==> config.mk <==
export PLATFORM = ihp-sg13g2
export DESIGN_NAME = dac_arbiter
export DESIGN_NICKNAME = d
export VERILOG_FILES = /design/src/rtl/dac_pkg.sv /design/src/rtl/dac_tick_gen.sv /design/src/rtl/dac_arbiter.sv
export SDC_FILE = /design/constraint.sdc
export NUM_CORES = 1
export LEC_CHECK = 0
export BUFFER_PORTS_ARGS = -buffer_cell sg13g2_buf_1
export CORE_MARGIN = 25
export CORE_UTILIZATION = 53
export CTS_BUF_LIST = sg13g2_buf_16
export DETAILED_ROUTE_END_ITERATION = 8
export GPL_TIMING_DRIVEN = 0
export HOLD_SLACK_MARGIN = 0.02
export PLACE_DENSITY = 0.75
export SLEW_MARGIN = 20
export SYNTH_ARGS = -nofsm -noshare
export SYNTH_HDL_FRONTEND = slang
export SYNTH_HIERARCHICAL = 1
export SYNTH_SLANG_ARGS = --single-unit
==> constraint.sdc <==
create_clock -name clk -period 1.9 [get_ports clk]
set_clock_uncertainty 0.15 [all_clocks]
set_input_delay 0.285 -clock clk [delete_from_list [all_inputs] [get_ports clk]]
set_output_delay 0.285 -clock clk [all_outputs]
set_load 0.01 [all_outputs]
==> src/rtl/dac_pkg.sv <==
// Shared types and frame layout for the serial DAC arbiter.
package dac_pkg;

    typedef enum logic [1:0] {
        ST_IDLE  = 2'd0,
        ST_SHIFT = 2'd1,
        ST_GAP   = 2'd2
    } state_e;

    localparam int FRAME_BITS = 16;
    localparam int DUMMY_BITS = 4;
    localparam int DATA_BITS  = 10;
    localparam int PAD_BITS   = 2;

    // Frame as shifted out MSB first: zero dummies, DAC code, zero sub-LSB pad.
    function automatic logic [FRAME_BITS-1:0] build_frame(input logic [DATA_BITS-1:0] data);
        return {{DUMMY_BITS{1'b0}}, data, {PAD_BITS{1'b0}}};
    endfunction

endpackage

==> src/rtl/dac_tick_gen.sv <==
// Half-period tick generator: one-cycle pulse every CLK_DIV enabled cycles.
module dac_tick_gen #(
    parameter int unsigned CLK_DIV = 10
) (
    input  logic clk,
    input  logic rst_n,
    input  logic en,
    input  logic clr,
    output logic tick
);

    localparam logic [7:0] LAST = 8'(CLK_DIV - 1);

    logic [7:0] cnt_q;
    logic [7:0] cnt_d;

    // Next count: restart on frame start, wrap at the end of each half-period.
    always_comb begin
        // NOTE: default assignment first so no path leaves cnt_d unassigned (no latch).
        cnt_d = cnt_q;
        if (clr) begin
            cnt_d = '0;
        end else if (en) begin
            cnt_d = (cnt_q == LAST) ? 8'd0 : cnt_q + 8'd1;
        end
    end

    // Counter register with synchronous reset.
    always_ff @(posedge clk) begin
        // NOTE: non-blocking assignment so every flop samples pre-edge values.
        if (!rst_n) cnt_q <= '0;
        else        cnt_q <= cnt_d;
    end

    assign tick = en && !clr && (cnt_q == LAST);

endmodule

==> src/rtl/dac_arbiter.sv <==
// Two-requester round-robin arbiter feeding a 16-bit serial DAC frame.
module dac_arbiter
    import dac_pkg::*;
#(
    parameter int unsigned CLK_DIV = 10,
    parameter int unsigned CS_GAP  = 3
) (
    input  logic                 clk,
    input  logic                 rst_n,
    input  logic                 req0_valid,
    input  logic [DATA_BITS-1:0] req0_data,
    output logic                 req0_ready,
    input  logic                 req1_valid,
    input  logic [DATA_BITS-1:0] req1_data,
    output logic                 req1_ready,
    output logic                 sclk,
    output logic                 cs,
    output logic                 din,
    output logic                 busy,
    output logic                 grant_id
);

    localparam logic [4:0]  LAST_BIT = 5'(FRAME_BITS - 1);
    localparam logic [11:0] GAP_LAST = 12'(2 * CS_GAP - 1);

    state_e                  state_q, state_d;
    logic                    sclk_q, sclk_d;
    logic                    cs_q, cs_d;
    logic                    din_q, din_d;
    logic                    grant_id_q, grant_id_d;
    logic [FRAME_BITS-1:0]   shreg_q, shreg_d;
    logic [4:0]              bit_cnt_q, bit_cnt_d;
    logic [11:0]             gap_cnt_q, gap_cnt_d;

    logic                    grant;
    logic                    accept;
    logic                    tick;
    logic [DATA_BITS-1:0]    sel_data;

    // Round-robin grant: a lone requester wins, a tie goes to the one not served last.
    always_comb begin
        grant = 1'b0;
        if (req0_valid && req1_valid) grant = ~grant_id_q;
        else if (req1_valid)          grant = 1'b1;
    end

    assign req0_ready = rst_n && (state_q == ST_IDLE) && req0_valid && !grant;
    assign req1_ready = rst_n && (state_q == ST_IDLE) && req1_valid &&  grant;
    assign accept     = req0_ready || req1_ready;
    assign sel_data   = grant ? req1_data : req0_data;

    dac_tick_gen #(.CLK_DIV(CLK_DIV)) u_tick (
        .clk   (clk),
        .rst_n (rst_n),
        .en    ((state_q == ST_SHIFT) || (state_q == ST_GAP)),
        .clr   (accept),
        .tick  (tick)
    );

    // Frame sequencing: capture on accept, toggle sclk on ticks, shift on falling sclk.
    always_comb begin
        state_d    = state_q;
        sclk_d     = sclk_q;
        cs_d       = cs_q;
        din_d      = din_q;
        grant_id_d = grant_id_q;
        shreg_d    = shreg_q;
        bit_cnt_d  = bit_cnt_q;
        gap_cnt_d  = gap_cnt_q;
        unique case (state_q)
            ST_IDLE: begin
                if (accept) begin
                    state_d    = ST_SHIFT;
                    cs_d       = 1'b0;
                    sclk_d     = 1'b0;
                    shreg_d    = build_frame(sel_data);
                    din_d      = shreg_d[FRAME_BITS-1];
                    grant_id_d = grant;
                    bit_cnt_d  = '0;
                    gap_cnt_d  = '0;
                end
            end
            ST_SHIFT: begin
                if (tick) begin
                    if (!sclk_q) begin
                        sclk_d = 1'b1;
                    end else begin
                        sclk_d = 1'b0;
                        if (bit_cnt_q == LAST_BIT) begin
                            state_d   = ST_GAP;
                            cs_d      = 1'b1;
                            din_d     = 1'b0;
                            bit_cnt_d = '0;
                            gap_cnt_d = '0;
                        end else begin
                            bit_cnt_d = bit_cnt_q + 5'd1;
                            shreg_d   = {shreg_q[FRAME_BITS-2:0], shreg_q[FRAME_BITS-1]};
                            din_d     = shreg_q[FRAME_BITS-2];
                        end
                    end
                end
            end
            ST_GAP: begin
                if (tick) begin
                    if (gap_cnt_q == GAP_LAST) begin
                        state_d   = ST_IDLE;
                        gap_cnt_d = '0;
                    end else begin
                        gap_cnt_d = gap_cnt_q + 12'd1;
                    end
                end
            end
            default: state_d = ST_IDLE;
        endcase
    end

    // State and registered outputs; a mid-frame reset drops the partial frame.
    always_ff @(posedge clk) begin
        if (!rst_n) begin
            state_q    <= ST_IDLE;
            sclk_q     <= 1'b0;
            cs_q       <= 1'b1;
            din_q      <= 1'b0;
            grant_id_q <= 1'b1;
            shreg_q    <= '0;
            bit_cnt_q  <= '0;
            gap_cnt_q  <= '0;
        end else begin
            state_q    <= state_d;
            sclk_q     <= sclk_d;
            cs_q       <= cs_d;
            din_q      <= din_d;
            grant_id_q <= grant_id_d;
            shreg_q    <= shreg_d;
            bit_cnt_q  <= bit_cnt_d;
            gap_cnt_q  <= gap_cnt_d;
        end
    end

    assign sclk     = sclk_q;
    assign cs       = cs_q;
    assign din      = din_q;
    assign busy     = (state_q != ST_IDLE);
    assign grant_id = grant_id_q;

endmodule
After elaboration in Yosys (flattened, before gate mapping)
Cells that the tools add are included.

Add/sub/neg operators: 3. Equality and inequality tests: 12. Mux-type cells: 40. Bitwise gates (word level): 2. Reductions and logical operators: 24.

Operator list (number): $mux 12 (6); $mux 16 (4); $pmux 12 s3 (1); $pmux 16 s2 (1); $mux 5 (4); $add 12x1->12 const B (1); $eq 12x3->1 const B (1); $mux 2 (6); $reduce_and 6->1 (2); $mux 1 (11); $mux 10 (1); $pmux 5 s2 (1); $reduce_and 5->1 (2); $add 8x1->8 const B (1); $eq 8x4->1 const B (1); $logic_and 1x1->1 (8); $mux 8 (1); $ne 2x2->1 const B (4); $ne 2x1->1 const B (3); $pmux 1 s2 (3); $pmux 2 s3 (1); $add 5x1->5 const B (1); $eq 5x4->1 const B (1); $reduce_and 4->1 (1); 11 further kinds (15).

Register bits after elaboration: 47. Output and inout bits: 7.

Longest topological paths before layout
Gate-level depths: netlist (run 1).

Depth in word-level cells: 10. Depth in mapped cells: 13. Mapped depth without buffers: 11.

Hierarchy
Netlist (run 1), hierarchy kept.

Modules (own cells, without submodules): dac_arbiter (instances 1, cells an instance 287, area an instance 4247.3 um^2, sequential area each 1910.6 um^2); dac_tick_gen (instances 1, cells an instance 43, area an instance 767.5 um^2, sequential area each 391.9 um^2).

Worst setup path before layout (run 1)
Ideal clock, no wire load.

Kind: register to register. Start point: register state_q[1]. End point: register gap_cnt_q[4]. Library setup time: 0.124 ns. Arrival: 1.837 ns. Required time: 1.626 ns. Slack: -0.211 ns. Stages on the path, launching flop included: 14. Path buffers: 3. Clock period less this slack: 2.111 ns. Path through: dfrbpq_1 -> buf_8 -> nand2b_1 -> buf_1 -> nand2_1 -> and2_1 -> and4_1 -> nor2b_1 -> nand4_1 -> nor4_1 -> a22oi_1 -> buf_1 -> or3_1 -> a21oi_1.

Longest elaborated chain between the ends: 10. Elaborated cells between the ends (all ways): 21. Those cells by class: 7 x eq/ne; 1 x mux; 13 x reduce/logical.

Ends and longest elaborated chain: start: declaration (line dac_arbiter.sv:26) `state_e state_q, state_d;`; start signal: assignment (line dac_arbiter.sv:129) `state_q <= state_d;`; $logic_not 2->1 (line dac_arbiter.sv:47, dac_arbiter.sv:48); $logic_and 1x1->1 (line dac_arbiter.sv:47, dac_arbiter.sv:48); $logic_and 1x1->1 (on tied branches) (2 in series) (line dac_arbiter.sv:47, dac_arbiter.sv:48); $logic_or 1x1->1 (line dac_arbiter.sv:49) `assign accept = req0_ready || req1_ready;`; $logic_not 1->1 (line dac_tick_gen.sv:35) `assign tick = en && !clr && (cnt_q == LAST);`; $logic_and 1x1->1 (*) (2 in series) (line dac_tick_gen.sv:35); via tick (line dac_arbiter.sv:37) `logic tick;`; $ne 2x2->1 (no line); $reduce_and 6->1 (no line) (*); end signal: assignment (line dac_arbiter.sv:136) `gap_cnt_q <= gap_cnt_d;`; end: declaration (line dac_arbiter.sv:33) `logic [11:0] gap_cnt_q, gap_cnt_d;`.

The timed path passes the listed nets; every way through them passes the cells marked *. A chain may end at the register's enable or synchronous reset.

Worst setup path after layout (run 1)
Start point: register state_q[1]. End point: register gap_cnt_q[7].

The elaborated chain is that of the path after synthesis.

==> results of run 1 <==
## cells by family (layout without fill, tap and decap cells)
family,count (synthesis),count (layout)
AOI/OAI and AO/OA,68,68
xor gates and xnor gates,6,6
buffers and inverters,29,144
DFF,47,47
muxes,5,5
other,2,47
and+or+nand+nor,173,173
## final timing paths
kind / from / to / slack, ns / depth (start not counted)
max reg2reg: state_q[1] / gap_cnt_q[7] / -0.04 / 13
max: state_q[1] / gap_cnt_q[7] / -0.04 / 13
min: shreg_q[12] / shreg_q[13] / 0.14 / 2
min reg2reg: shreg_q[12] / shreg_q[13] / 0.14 / 2
## state kept, by name (all words and copies together), names as in the netlist
signal,count
cs,1
bit_cnt_q,5
sclk,1
state_q,2
shreg_q,16
grant_id,1
u_tick/cnt_q,8
din,1
gap_cnt_q,12
## layer usage
| layer | wire length (um) | global-route usage, % |
|---|---|---|
| Metal2 | 5660 | 18.9 |
| Metal3 | 4370 | 9.43 |
| Metal4 | 753 | 0.191 |
| Metal5 | 0 | 0 |
## stage by stage
stage	hold slack [ns]	utilization (%)	setup WS, ns	instance area [um^2]	setup TNS (ns)
floorplan	0.116	-	-0.0116	5380	-0.0116
global placement	0.123	61.4	-0.346	5600	-8.25
detailed placement	0.130	62.8	-0.625	5730	-16.12
CTS	0.136	73.3	-0.0944	6680	-0.537
global route	0.157	74.3	-0.183	6770	-2.05
finish	0.137	74.3	-0.0428	6770	-0.243
## power groups by stage
stage                     Sequential [mW]  Clock [mW]  Combinational, mW
final                                1.38        1.00              0.251
after global routing                 1.38        1.04              0.278
after CTS                            1.38        1.00              0.240
after detailed placement             1.39           0              0.194
after global placement               1.39           0              0.181
after floorplan                      1.39           0              0.136
## area by class of cell
type,count,share of cell area [%]
inverters,11,0.911
tie cells,47,5.04
multi-input cells,252,37.0
flip-flops and latches,47,34.0
clock inverters,1,0.0804
repair buffers,109,14.5
clock buffers,9,6.03
plain buffers,14,2.41
## placed cells by master, fill, tap and decap left out, types with 2 or more instances in the layout
cell type,n
nor4_1,3
dfrbpq_2,2
dfrbpq_1,45
buf_1,102
nor2_2,5
nand3b_1,2
or3_2,3
or3_1,6
xnor2_1,4
nand4_1,6
a21oi_2,5
and4_1,4
nor2b_1,6
buf_8,9
nand2b_1,24
nor4_2,2
tiehi,47
a21oi_1,24
nor2_1,18
mux2_1,4
and2_1,11
nand3_1,48
or2_2,2
or2_1,2
nand2_1,18
o21ai_1,33
buf_2,8
inv_1,11
xor2_1,2
a22oi_1,5
buf_4,2
nor3_1,3
nand2_2,3
buf_16,11
and3_1,2
## worst reg2reg max path, stage delays in order (launching register included)
cell	delay, ns
dfrbpq_2	0.20
nand2b_2	0.14
nand2_2	0.05
and2_1	0.11
and4_1	0.17
nor2b_2	0.16
buf_1	0.10
nand4_1	0.11
nor4_2	0.15
a22oi_1	0.09
buf_2	0.11
buf_2	0.08
or3_1	0.13
a21oi_1	0.07
## what timing repair did
action,4_1_cts,5_1_grt
resized for setup,31,14
setup buffers,59,20
pin swaps,14,13
setup endpoints to repair,38,36
==> results.py, run 1 <==
metrics = {
    "clocking": {
        "cts_tree": "done",
        "htree_num_levels": 3,
        "clock_latency_ns": 0.16,
        "cts_hold_buf": 0,
        "numCtsBuffers": 9,
        "clock_sinks": 47,
        "clock_path_buffers": 2,
        "clkTransAtPathRegs_ns": 0.02,
        "root_buffer": "buf_16",
    },
    "pwr": {
        "powerDensity_nw_per_um2": 389,
        "swShare_pct": 17.1,
        "p_sw_mw": 0.451,
        "p_comb_share_pct": 9.5,
        "p_seq_share_pct": 52.5,
        "p_int_mw": 2.18,
        "power.leakage_nw": 194,
        "irDropWorstVdd_uv": 4560,
        "fin_total_pwr_mw": 2.63,
        "p_clk_share_pct": 38.0,
    },
    "yosys": {
        "syn_area_um2": 5020,
        "synth_compound_area_share_pct": 12.7,
        "ys_types": 36,
        "synthMuxAreaShare_pct": 1.85,
        "synth.area.top_cells": "dfrbpq_1, nand3_1, o21ai_1",
        "yosysWarnings": 4,
        "synth_area_per_cell_um2": 15.2,
        "netlist_top_cells_count": "nand3_1, dfrbpq_1, o21ai_1",
        "synth_seq_cells": 47,
        "syn_inst": 330,
        "synth_flop_cell": "dfrbpq_1",
        "synth_top_area_cell": "dfrbpq_1",
        "yosys.area_share.simple_pct": 32.2,
        "synth_top_area_share_pct": 45.9,
        "synth-seq-area-share_pct": 45.9,
        "synth-xor-area-share_pct": 1.74,
        "synth_comb_area_leader": "simple AND/OR/NAND/NOR gates",
        "synth.most_common_cell": "nand3_1",
    },
    "global_route": {
        "track_usage_pct": 6.84,
        "grt-ovfl-total": 0,
        "grt_start_max_net_pins": 9,
        "grt_pass1_vias": 2762,
        "antenna_found_initial": 0,
        "grt_pass1_wl_um": 16800,
    },
    "timing": {
        "post-route-period-util_pct": 102,
        "layout_setup_ws_ns": -0.0428,
        "drv_fanout": 0,
        "worst_slew_pin_slew_ns": 0.309,
        "setup-violations-final": 9,
        "post-route-min-period_ns": 1.94,
        "slew_viol_final": 0,
        "fmax_mhz": 515,
        "slew_headroom_pct": 87.7,
        "rsz0062_at_grt": "true",
        "finalHoldViolCount": 0,
    },
    "route": {
        "vias": 2876,
        "firstDrtPassIters": 4,
        "drc": 0,
        "ant_nets": 0,
        "drt-vias-per-instance": 5.87,
        "dr.first_iter.drc_count": 209,
        "finalWirelength_um": 10800,
        "wl_per_cell_um": 22.0,
    },
    "setup_path": {
        "critPathCaptureType": "register",
        "cp_num_buf_inv": 3,
        "critPathMaxFanout": 5,
        "start_kind": "register",
        "arrival_ns": 1.83,
        "criticalPathCategory": "reg -> reg",
        "worstPathRequired_ns": 1.79,
        "path_common_cell": "buf_2",
        "crit_path_cell_trace": "nand2b_2 -> nand2_2 -> and2_1 -> and4_1 -> nor2b_2 -> buf_1 -> nand4_1 -> nor4_2 -> a22oi_1 -> buf_2 -> buf_2 -> or3_1 -> a21oi_1",
        "slowest_delay_ns": 0.20,
        "crit_family": "simple AND/OR/NAND/NOR gates",
        "crit_slowest_cell": "dfrbpq_2",
    },
    "place": {
        "globalplace.congestion": 0.527,
        "portBuffers": 30,
        "dp_hpwl_um": 7350,
        "dpl.cell_count": 423,
    },
    "layout": {
        "diodes": 0,
        "fillers": 397,
        "multi_input_area_um2": 2510,
        "area_growth_pct": 35.1,
        "fin_cells": 490,
        "seqCellArea_um2": 2310,
        "drive_gt1_share_pct": 12.0,
        "final_nets": 515,
    },
    "run_status": {
        "outcome": "finished with violations",
        "violations": "negative setup slack",
    },
    "floorplanning": {
        "io_pins": 31,
        "dieArea_um2": 21700,
        "initial_core_util_pct": 55.0,
        "die_h_um": 147,
        "n_tap_cell": 0,
        "rows": 25,
        "dieWidth_um": 147,
        "design.core.area_um2": 9120,
    },
    "run": {
        "cap_violations": 0,
    },
    "min_path": {
        "worstHoldPathType": "reg -> reg",
    },
}
Power figures use the tool's default switching activity.
==> run 2, diff against run 1 <==
Settings changed: CTS_BUF_LIST sg13g2_buf_16 to default.
==> run 2 against run 1 <==
Critical path type unchanged; register-to-register slack worse by 0.05 ns; maximum frequency is 2.5% lower; critical endpoint is now gap_cnt_q[4]; global-route usage is 0.065 points higher; power is 23% lower; largest cell class unchanged; clock-buffer cell count stayed put; critical path depth is 1 higher; hold slack better by 0.0030 ns; combinational power hardly changed; the flow still finishes with violations (negative setup slack); die area stayed put; setup slack worse by 0.050 ns.
==> results.py, run 2 (synthesis gave the netlist of run 1 again) <==
metrics = {
    "floorplanning": {
        "design.core.area_um2": 9120,
        "n_tap_cell": 0,
        "die_h_um": 147,
        "dieArea_um2": 21700,
        "rows": 25,
        "dieWidth_um": 147,
        "io_pins": 31,
        "initial_core_util_pct": 55.0,
    },
    "pwr": {
        "p_comb_share_pct": 12.5,
        "p_seq_share_pct": 67.9,
        "swShare_pct": 17.9,
        "p_int_mw": 1.66,
        "irDropWorstVdd_uv": 2830,
        "powerDensity_nw_per_um2": 310,
        "power.leakage_nw": 197,
        "p_clk_share_pct": 19.6,
        "p_sw_mw": 0.363,
        "fin_total_pwr_mw": 2.02,
    },
    "route": {
        "vias": 2812,
        "ant_nets": 0,
        "finalWirelength_um": 10700,
        "dr.first_iter.drc_count": 188,
        "wl_per_cell_um": 21.7,
        "drt-vias-per-instance": 5.72,
        "drc": 0,
        "firstDrtPassIters": 4,
    },
    "layout": {
        "final_common_cell": "buf_1",
        "post-route-util_pct": 71.5,
        "largestRegisters": "shreg_q (16), gap_cnt_q (12), u_tick/cnt_q (8)",
        "area_growth_pct": 30.1,
        "largest_reg_flops": 16,
        "diodes": 0,
        "drive_gt1_share_pct": 14.2,
        "final_cell_mix": "buf_1, nand3_1, tiehi, dfrbpq_1, o21ai_1",
        "final_nets": 517,
        "fillers": 434,
        "regMostFlops": "shreg_q",
    },
    "timing": {
        "drv_fanout": 0,
        "rsz0062_at_grt": "true",
        "finalHoldViolCount": 0,
        "setup-violations-final": 14,
        "layout_setup_ws_ns": -0.0930,
        "fmax_mhz": 502,
        "slew_viol_final": 0,
        "post-route-period-util_pct": 105,
        "worst_slew_pin_slew_ns": 0.307,
        "slew_headroom_pct": 87.7,
        "post-route-min-period_ns": 1.99,
    },
    "place": {
        "dp_hpwl_um": 7350,
        "portBuffers": 30,
        "globalplace.congestion": 0.527,
    },
    "setup_path": {
        "worstPathRequired_ns": 1.86,
        "crit-reg2reg-launch": "state_q[1]",
        "r2r_slack_ns": -0.09,
        "crit_path_cell_trace": "nand2b_2 -> buf_8 -> nand2_2 -> and2_1 -> and4_1 -> nor2b_2 -> buf_1 -> nand4_1 -> nor4_2 -> a22oi_1 -> buf_2 -> buf_8 -> or3_1 -> a21oi_2",
        "start_kind": "register",
        "critPathCaptureType": "register",
        "arrival_ns": 1.96,
        "crit_family": "simple AND/OR/NAND/NOR gates",
        "timing.rr.end": "gap_cnt_q[4]",
        "cp_num_buf_inv": 4,
        "rr_worst_depth": 14,
        "critPathMaxFanout": 8,
        "crit_slowest_cell": "dfrbpq_2",
        "criticalPathCategory": "reg -> reg",
        "slowest_delay_ns": 0.20,
        "path_common_cell": "buf_8",
    },
    "clocking": {
        "clock_sinks": 47,
        "numCtsBuffers": 9,
        "clock_path_buffers": 2,
        "cts_tree": "done",
        "clkTransAtPathRegs_ns": 0.05,
        "clock_latency_ns": 0.23,
        "root_buffer": "buf_4",
        "htree_num_levels": 3,
    },
    "global_route": {
        "grt_pass1_wl_um": 16900,
        "track_usage_pct": 6.90,
        "grt-ovfl-total": 0,
        "grt_pass1_vias": 2748,
        "antenna_found_initial": 0,
        "grt_start_max_net_pins": 9,
    },
    "min_path": {
        "min_delay_path_depth": 2,
        "min_from": "shreg_q[12]",
        "worstHoldPathType": "reg -> reg",
        "min_to": "shreg_q[13]",
    },
    "run_status": {
        "violations": "negative setup slack",
        "outcome": "finished with violations",
    },
    "run": {
        "cap_violations": 0,
    },
}
==> run 2: worst max path at each step <==
stage	startpoint	end	slack [ns]	depth (start not counted)
6_report	state_q[1]	gap_cnt_q[4]	-0.09	14
5_1_grt	state_q[1]	cs	-0.24	13
4_1_cts	state_q[1]	gap_cnt_q[4]	-0.10	14
3_5_place_dp	state_q[1]	shreg_q[11]	-0.63	15
3_3_place_gp	state_q[0]	cs	-0.35	12
2_1_floorplan	state_q[1]	gap_cnt_q[11]	-0.01	13
==> run 2: power by group through the flow <==
stage / sequential, mW / combinational, mW / clock (mW)
floorplan: 1.39 / 0.136 / 0
global placement: 1.39 / 0.181 / 0
detailed placement: 1.39 / 0.194 / 0
CTS: 1.37 / 0.234 / 0.412
global route: 1.37 / 0.279 / 0.448
finish: 1.37 / 0.253 / 0.396
==> run 2: repair_timing <==
action | CTS | global route
pin swaps | 13 | 25
hold buffers | 0 | 0
setup buffers | 58 | 23
setup endpoints to repair | 38 | 36
resized for setup | 28 | 22
==> run 2: per-stage QoR <==
| step | hold slack (ns) | worst slack [ns] | instances | setup TNS (ns) | area [um^2] |
|---|---|---|---|---|---|
| after global routing | 0.163 | -0.237 | 492 | -3.78 | 6520 |
| after CTS | 0.142 | -0.104 | 483 | -0.639 | 6370 |
| after floorplan | 0.116 | -0.0116 | 375 | -0.0116 | 5380 |
| after global placement | 0.123 | -0.346 | 405 | -8.25 | 5600 |
| after detailed placement | 0.130 | -0.625 | 423 | -16.12 | 5730 |
| final | 0.140 | -0.0930 | 492 | -0.777 | 6520 |
==> run 2: area by class of cell <==
cell class | count | area [um^2] | share of cell area [%]
sequential | 47 | 2310 | 35.4
clock buffer | 9 | 131 | 2.00
inverter | 11 | 59.9 | 0.918
multi-input combinational | 252 | 2530 | 38.9
tie | 47 | 341 | 5.23
clock inverter | 1 | 5.44 | 0.0834
timing repair buffer | 110 | 958 | 14.7
buffer | 15 | 187 | 2.87
==> run 2: per-layer routing <==
metal	vias to the layer above	part of all wire, %	wire, um	GRT usage (%)
Metal1	1472	-	-	-
Metal2	1250	54	5830	19.2
Metal3	90	40	4230	9.25
Metal4	0	6.0	643	0.467
Metal5	-	0	0	0
==> run 2: worst min-delay path, delay by kind of cell, from the launching register on <==
kind | cells | cell delay [ns]
and+or+nand+nor | 1 | 0.04
DFF | 1 | 0.18
AOI/OAI and AO/OA | 1 | 0.04
==> run 3, diff against run 2 <==
Clock period 1.9 ns to 1.8 ns, I/O delays scaled along.
==> run 3 against run 2 <==
The flow still finishes with violations (negative setup slack); die area is the same; clock-buffer cell count stayed put; via count is 0.78% higher; largest power group unchanged.
==> results.py, run 3 (synthesis gave the netlist of run 1 again) <==
metrics = {
    "clocking": {
        "cts_hold_buf": 0,
        "clock_latency_ns": 0.23,
        "clock_path_buffers": 2,
        "cts_tree": "done",
        "numCtsBuffers": 9,
        "htree_num_levels": 3,
        "clkTransAtPathRegs_ns": 0.05,
        "clock_sinks": 47,
        "root_buffer": "buf_4",
    },
    "timing": {
        "slew_headroom_pct": 89.7,
        "finalHoldViolCount": 0,
        "post-route-period-util_pct": 109,
        "setup-violations-final": 30,
        "worst_slew_pin_slew_ns": 0.259,
        "slew_viol_final": 0,
        "rsz0062_at_grt": "true",
        "post-route-min-period_ns": 1.96,
        "drv_fanout": 0,
        "layout_setup_ws_ns": -0.164,
        "fmax_mhz": 509,
    },
    "run_status": {
        "violations": "negative setup slack",
        "outcome": "finished with violations",
    },
    "floorplanning": {
        "rows": 25,
        "dieWidth_um": 147,
        "n_tap_cell": 0,
        "die_h_um": 147,
        "design.core.area_um2": 9120,
        "initial_core_util_pct": 55.0,
        "io_pins": 31,
        "dieArea_um2": 21700,
    },
    "global_route": {
        "grt_pass1_wl_um": 17300,
        "antenna_found_initial": 0,
        "grt-ovfl-total": 0,
        "grt_start_max_net_pins": 9,
        "grt_pass1_vias": 2752,
        "track_usage_pct": 6.99,
    },
    "place": {
        "portBuffers": 30,
        "dp_hpwl_um": 7380,
        "place_area_um2": 5740,
        "globalplace.congestion": 0.532,
        "dpl.cell_count": 423,
        "pre_cts_ws_ns": -0.747,
    },
    "layout": {
        "fillers": 431,
        "regMostFlops": "shreg_q",
        "diodes": 0,
        "multi_input_area_um2": 2540,
        "largestRegisters": "shreg_q (16), gap_cnt_q (12), u_tick/cnt_q (8)",
        "seqCellArea_um2": 2310,
        "drive_gt1_share_pct": 15.4,
        "final_area_um2": 6640,
        "final_cell_mix": "buf_1, nand3_1, tiehi, dfrbpq_1, o21ai_1",
        "final_nets": 512,
        "area_growth_pct": 32.5,
        "final_common_cell": "buf_1",
        "post-route-util_pct": 72.9,
        "largest_reg_flops": 16,
        "fin_cells": 487,
    },
    "setup_path": {
        "worstPathRequired_ns": 1.75,
        "crit-reg2reg-launch": "state_q[1]",
        "critPathCaptureType": "register",
        "start_kind": "register",
        "arrival_ns": 1.92,
        "r2r_slack_ns": -0.16,
        "rr_worst_depth": 14,
        "criticalPathCategory": "reg -> reg",
        "timing.rr.end": "bit_cnt_q[1]",
        "critPathMaxFanout": 5,
    },
    "pwr": {
        "power.leakage_nw": 195,
        "fin_total_pwr_mw": 2.16,
        "powerDensity_nw_per_um2": 325,
        "irDropWorstVdd_uv": 3640,
    },
    "min_path": {
        "min_from": "shreg_q[13]",
        "min_delay_path_depth": 2,
        "worstHoldPathType": "reg -> reg",
        "min_to": "shreg_q[14]",
    },
    "route": {
        "vias": 2834,
        "dr.first_iter.drc_count": 154,
        "finalWirelength_um": 10800,
        "drt-vias-per-instance": 5.82,
        "firstDrtPassIters": 4,
        "drc": 0,
        "ant_nets": 0,
        "wl_per_cell_um": 22.3,
    },
    "run": {
        "cap_violations": 0,
    },
}
[run 3: cell types whose count changed in the layout (fill, tap and decap cells not counted), moves of 2 or more]
cell	before	now
buf_8	9	15
buf_2	13	11
buf_16	1	3
buf_4	13	11
buf_1	98	89
[run 3: area by class of cell]
type	instances	share of cell area, %
Inverter	11	0.901
Buffer	16	3.17
Tie cell	47	5.13
Multi-Input combinational cell	252	38.2
Clock buffer	9	1.97
Sequential cell	47	34.7
Timing Repair Buffer	104	15.9
Clock inverter	1	0.0819
[run 3: critical path, stage by stage (launching register included)]
cell and delay [ns]:
dfrbpq_2 0.20, nand2b_2 0.13, buf_8 0.09, nand2_2 0.03
and2_1 0.09, and4_1 0.15, nor2b_2 0.16, buf_2 0.12
nand2_2 0.05, buf_2 0.09, buf_8 0.08, a21o_2 0.16
buf_1 0.08, o21ai_1 0.13, a21oi_1 0.11
[run 3: how the worst max path moves through the flow]
stage | slack [ns] | startpoint | to | cells after the start
final | -0.16 | state_q[1] | bit_cnt_q[1] | 14
after global placement | -0.44 | state_q[0] | cs | 12
after floorplan | -0.11 | state_q[1] | gap_cnt_q[11] | 13
after CTS | -0.20 | state_q[1] | gap_cnt_q[4] | 14
after detailed placement | -0.75 | state_q[1] | gap_cnt_q[11] | 15
after global routing | -0.25 | state_q[1] | bit_cnt_q[1] | 14
[run 3: metal layers]
layer	GRT usage [%]	vias to the layer above	wire, um
Metal5	0	-	0
Metal4	0.276	0	993
Metal3	9.40	143	4210
Metal2	19.5	1230	5640
Metal1	-	1461	-
[run 3: through the flow]
step,hold slack (ns),TNS (ns)
after CTS,0.147,-3.98
after global routing,0.167,-5.25
after global placement,0.122,-11.83
final,0.153,-1.20
after detailed placement,0.129,-20.90
after floorplan,0.116,-1.01
[run 3: power by group]
group	total, mW	internal (mW)	switching (mW)
clock	0.415	0.186	0.229
combinational	0.292	0.151	0.141
sequential	1.45	1.44	0.0125
[run 3: timing repair]
action                                  4_1_cts  5_1_grt
gates resized for setup                      46       23
cloned                                        0        0
pin swaps                                    25       27
endpoints found under the setup margin       38       39
setup buffers                                55       24
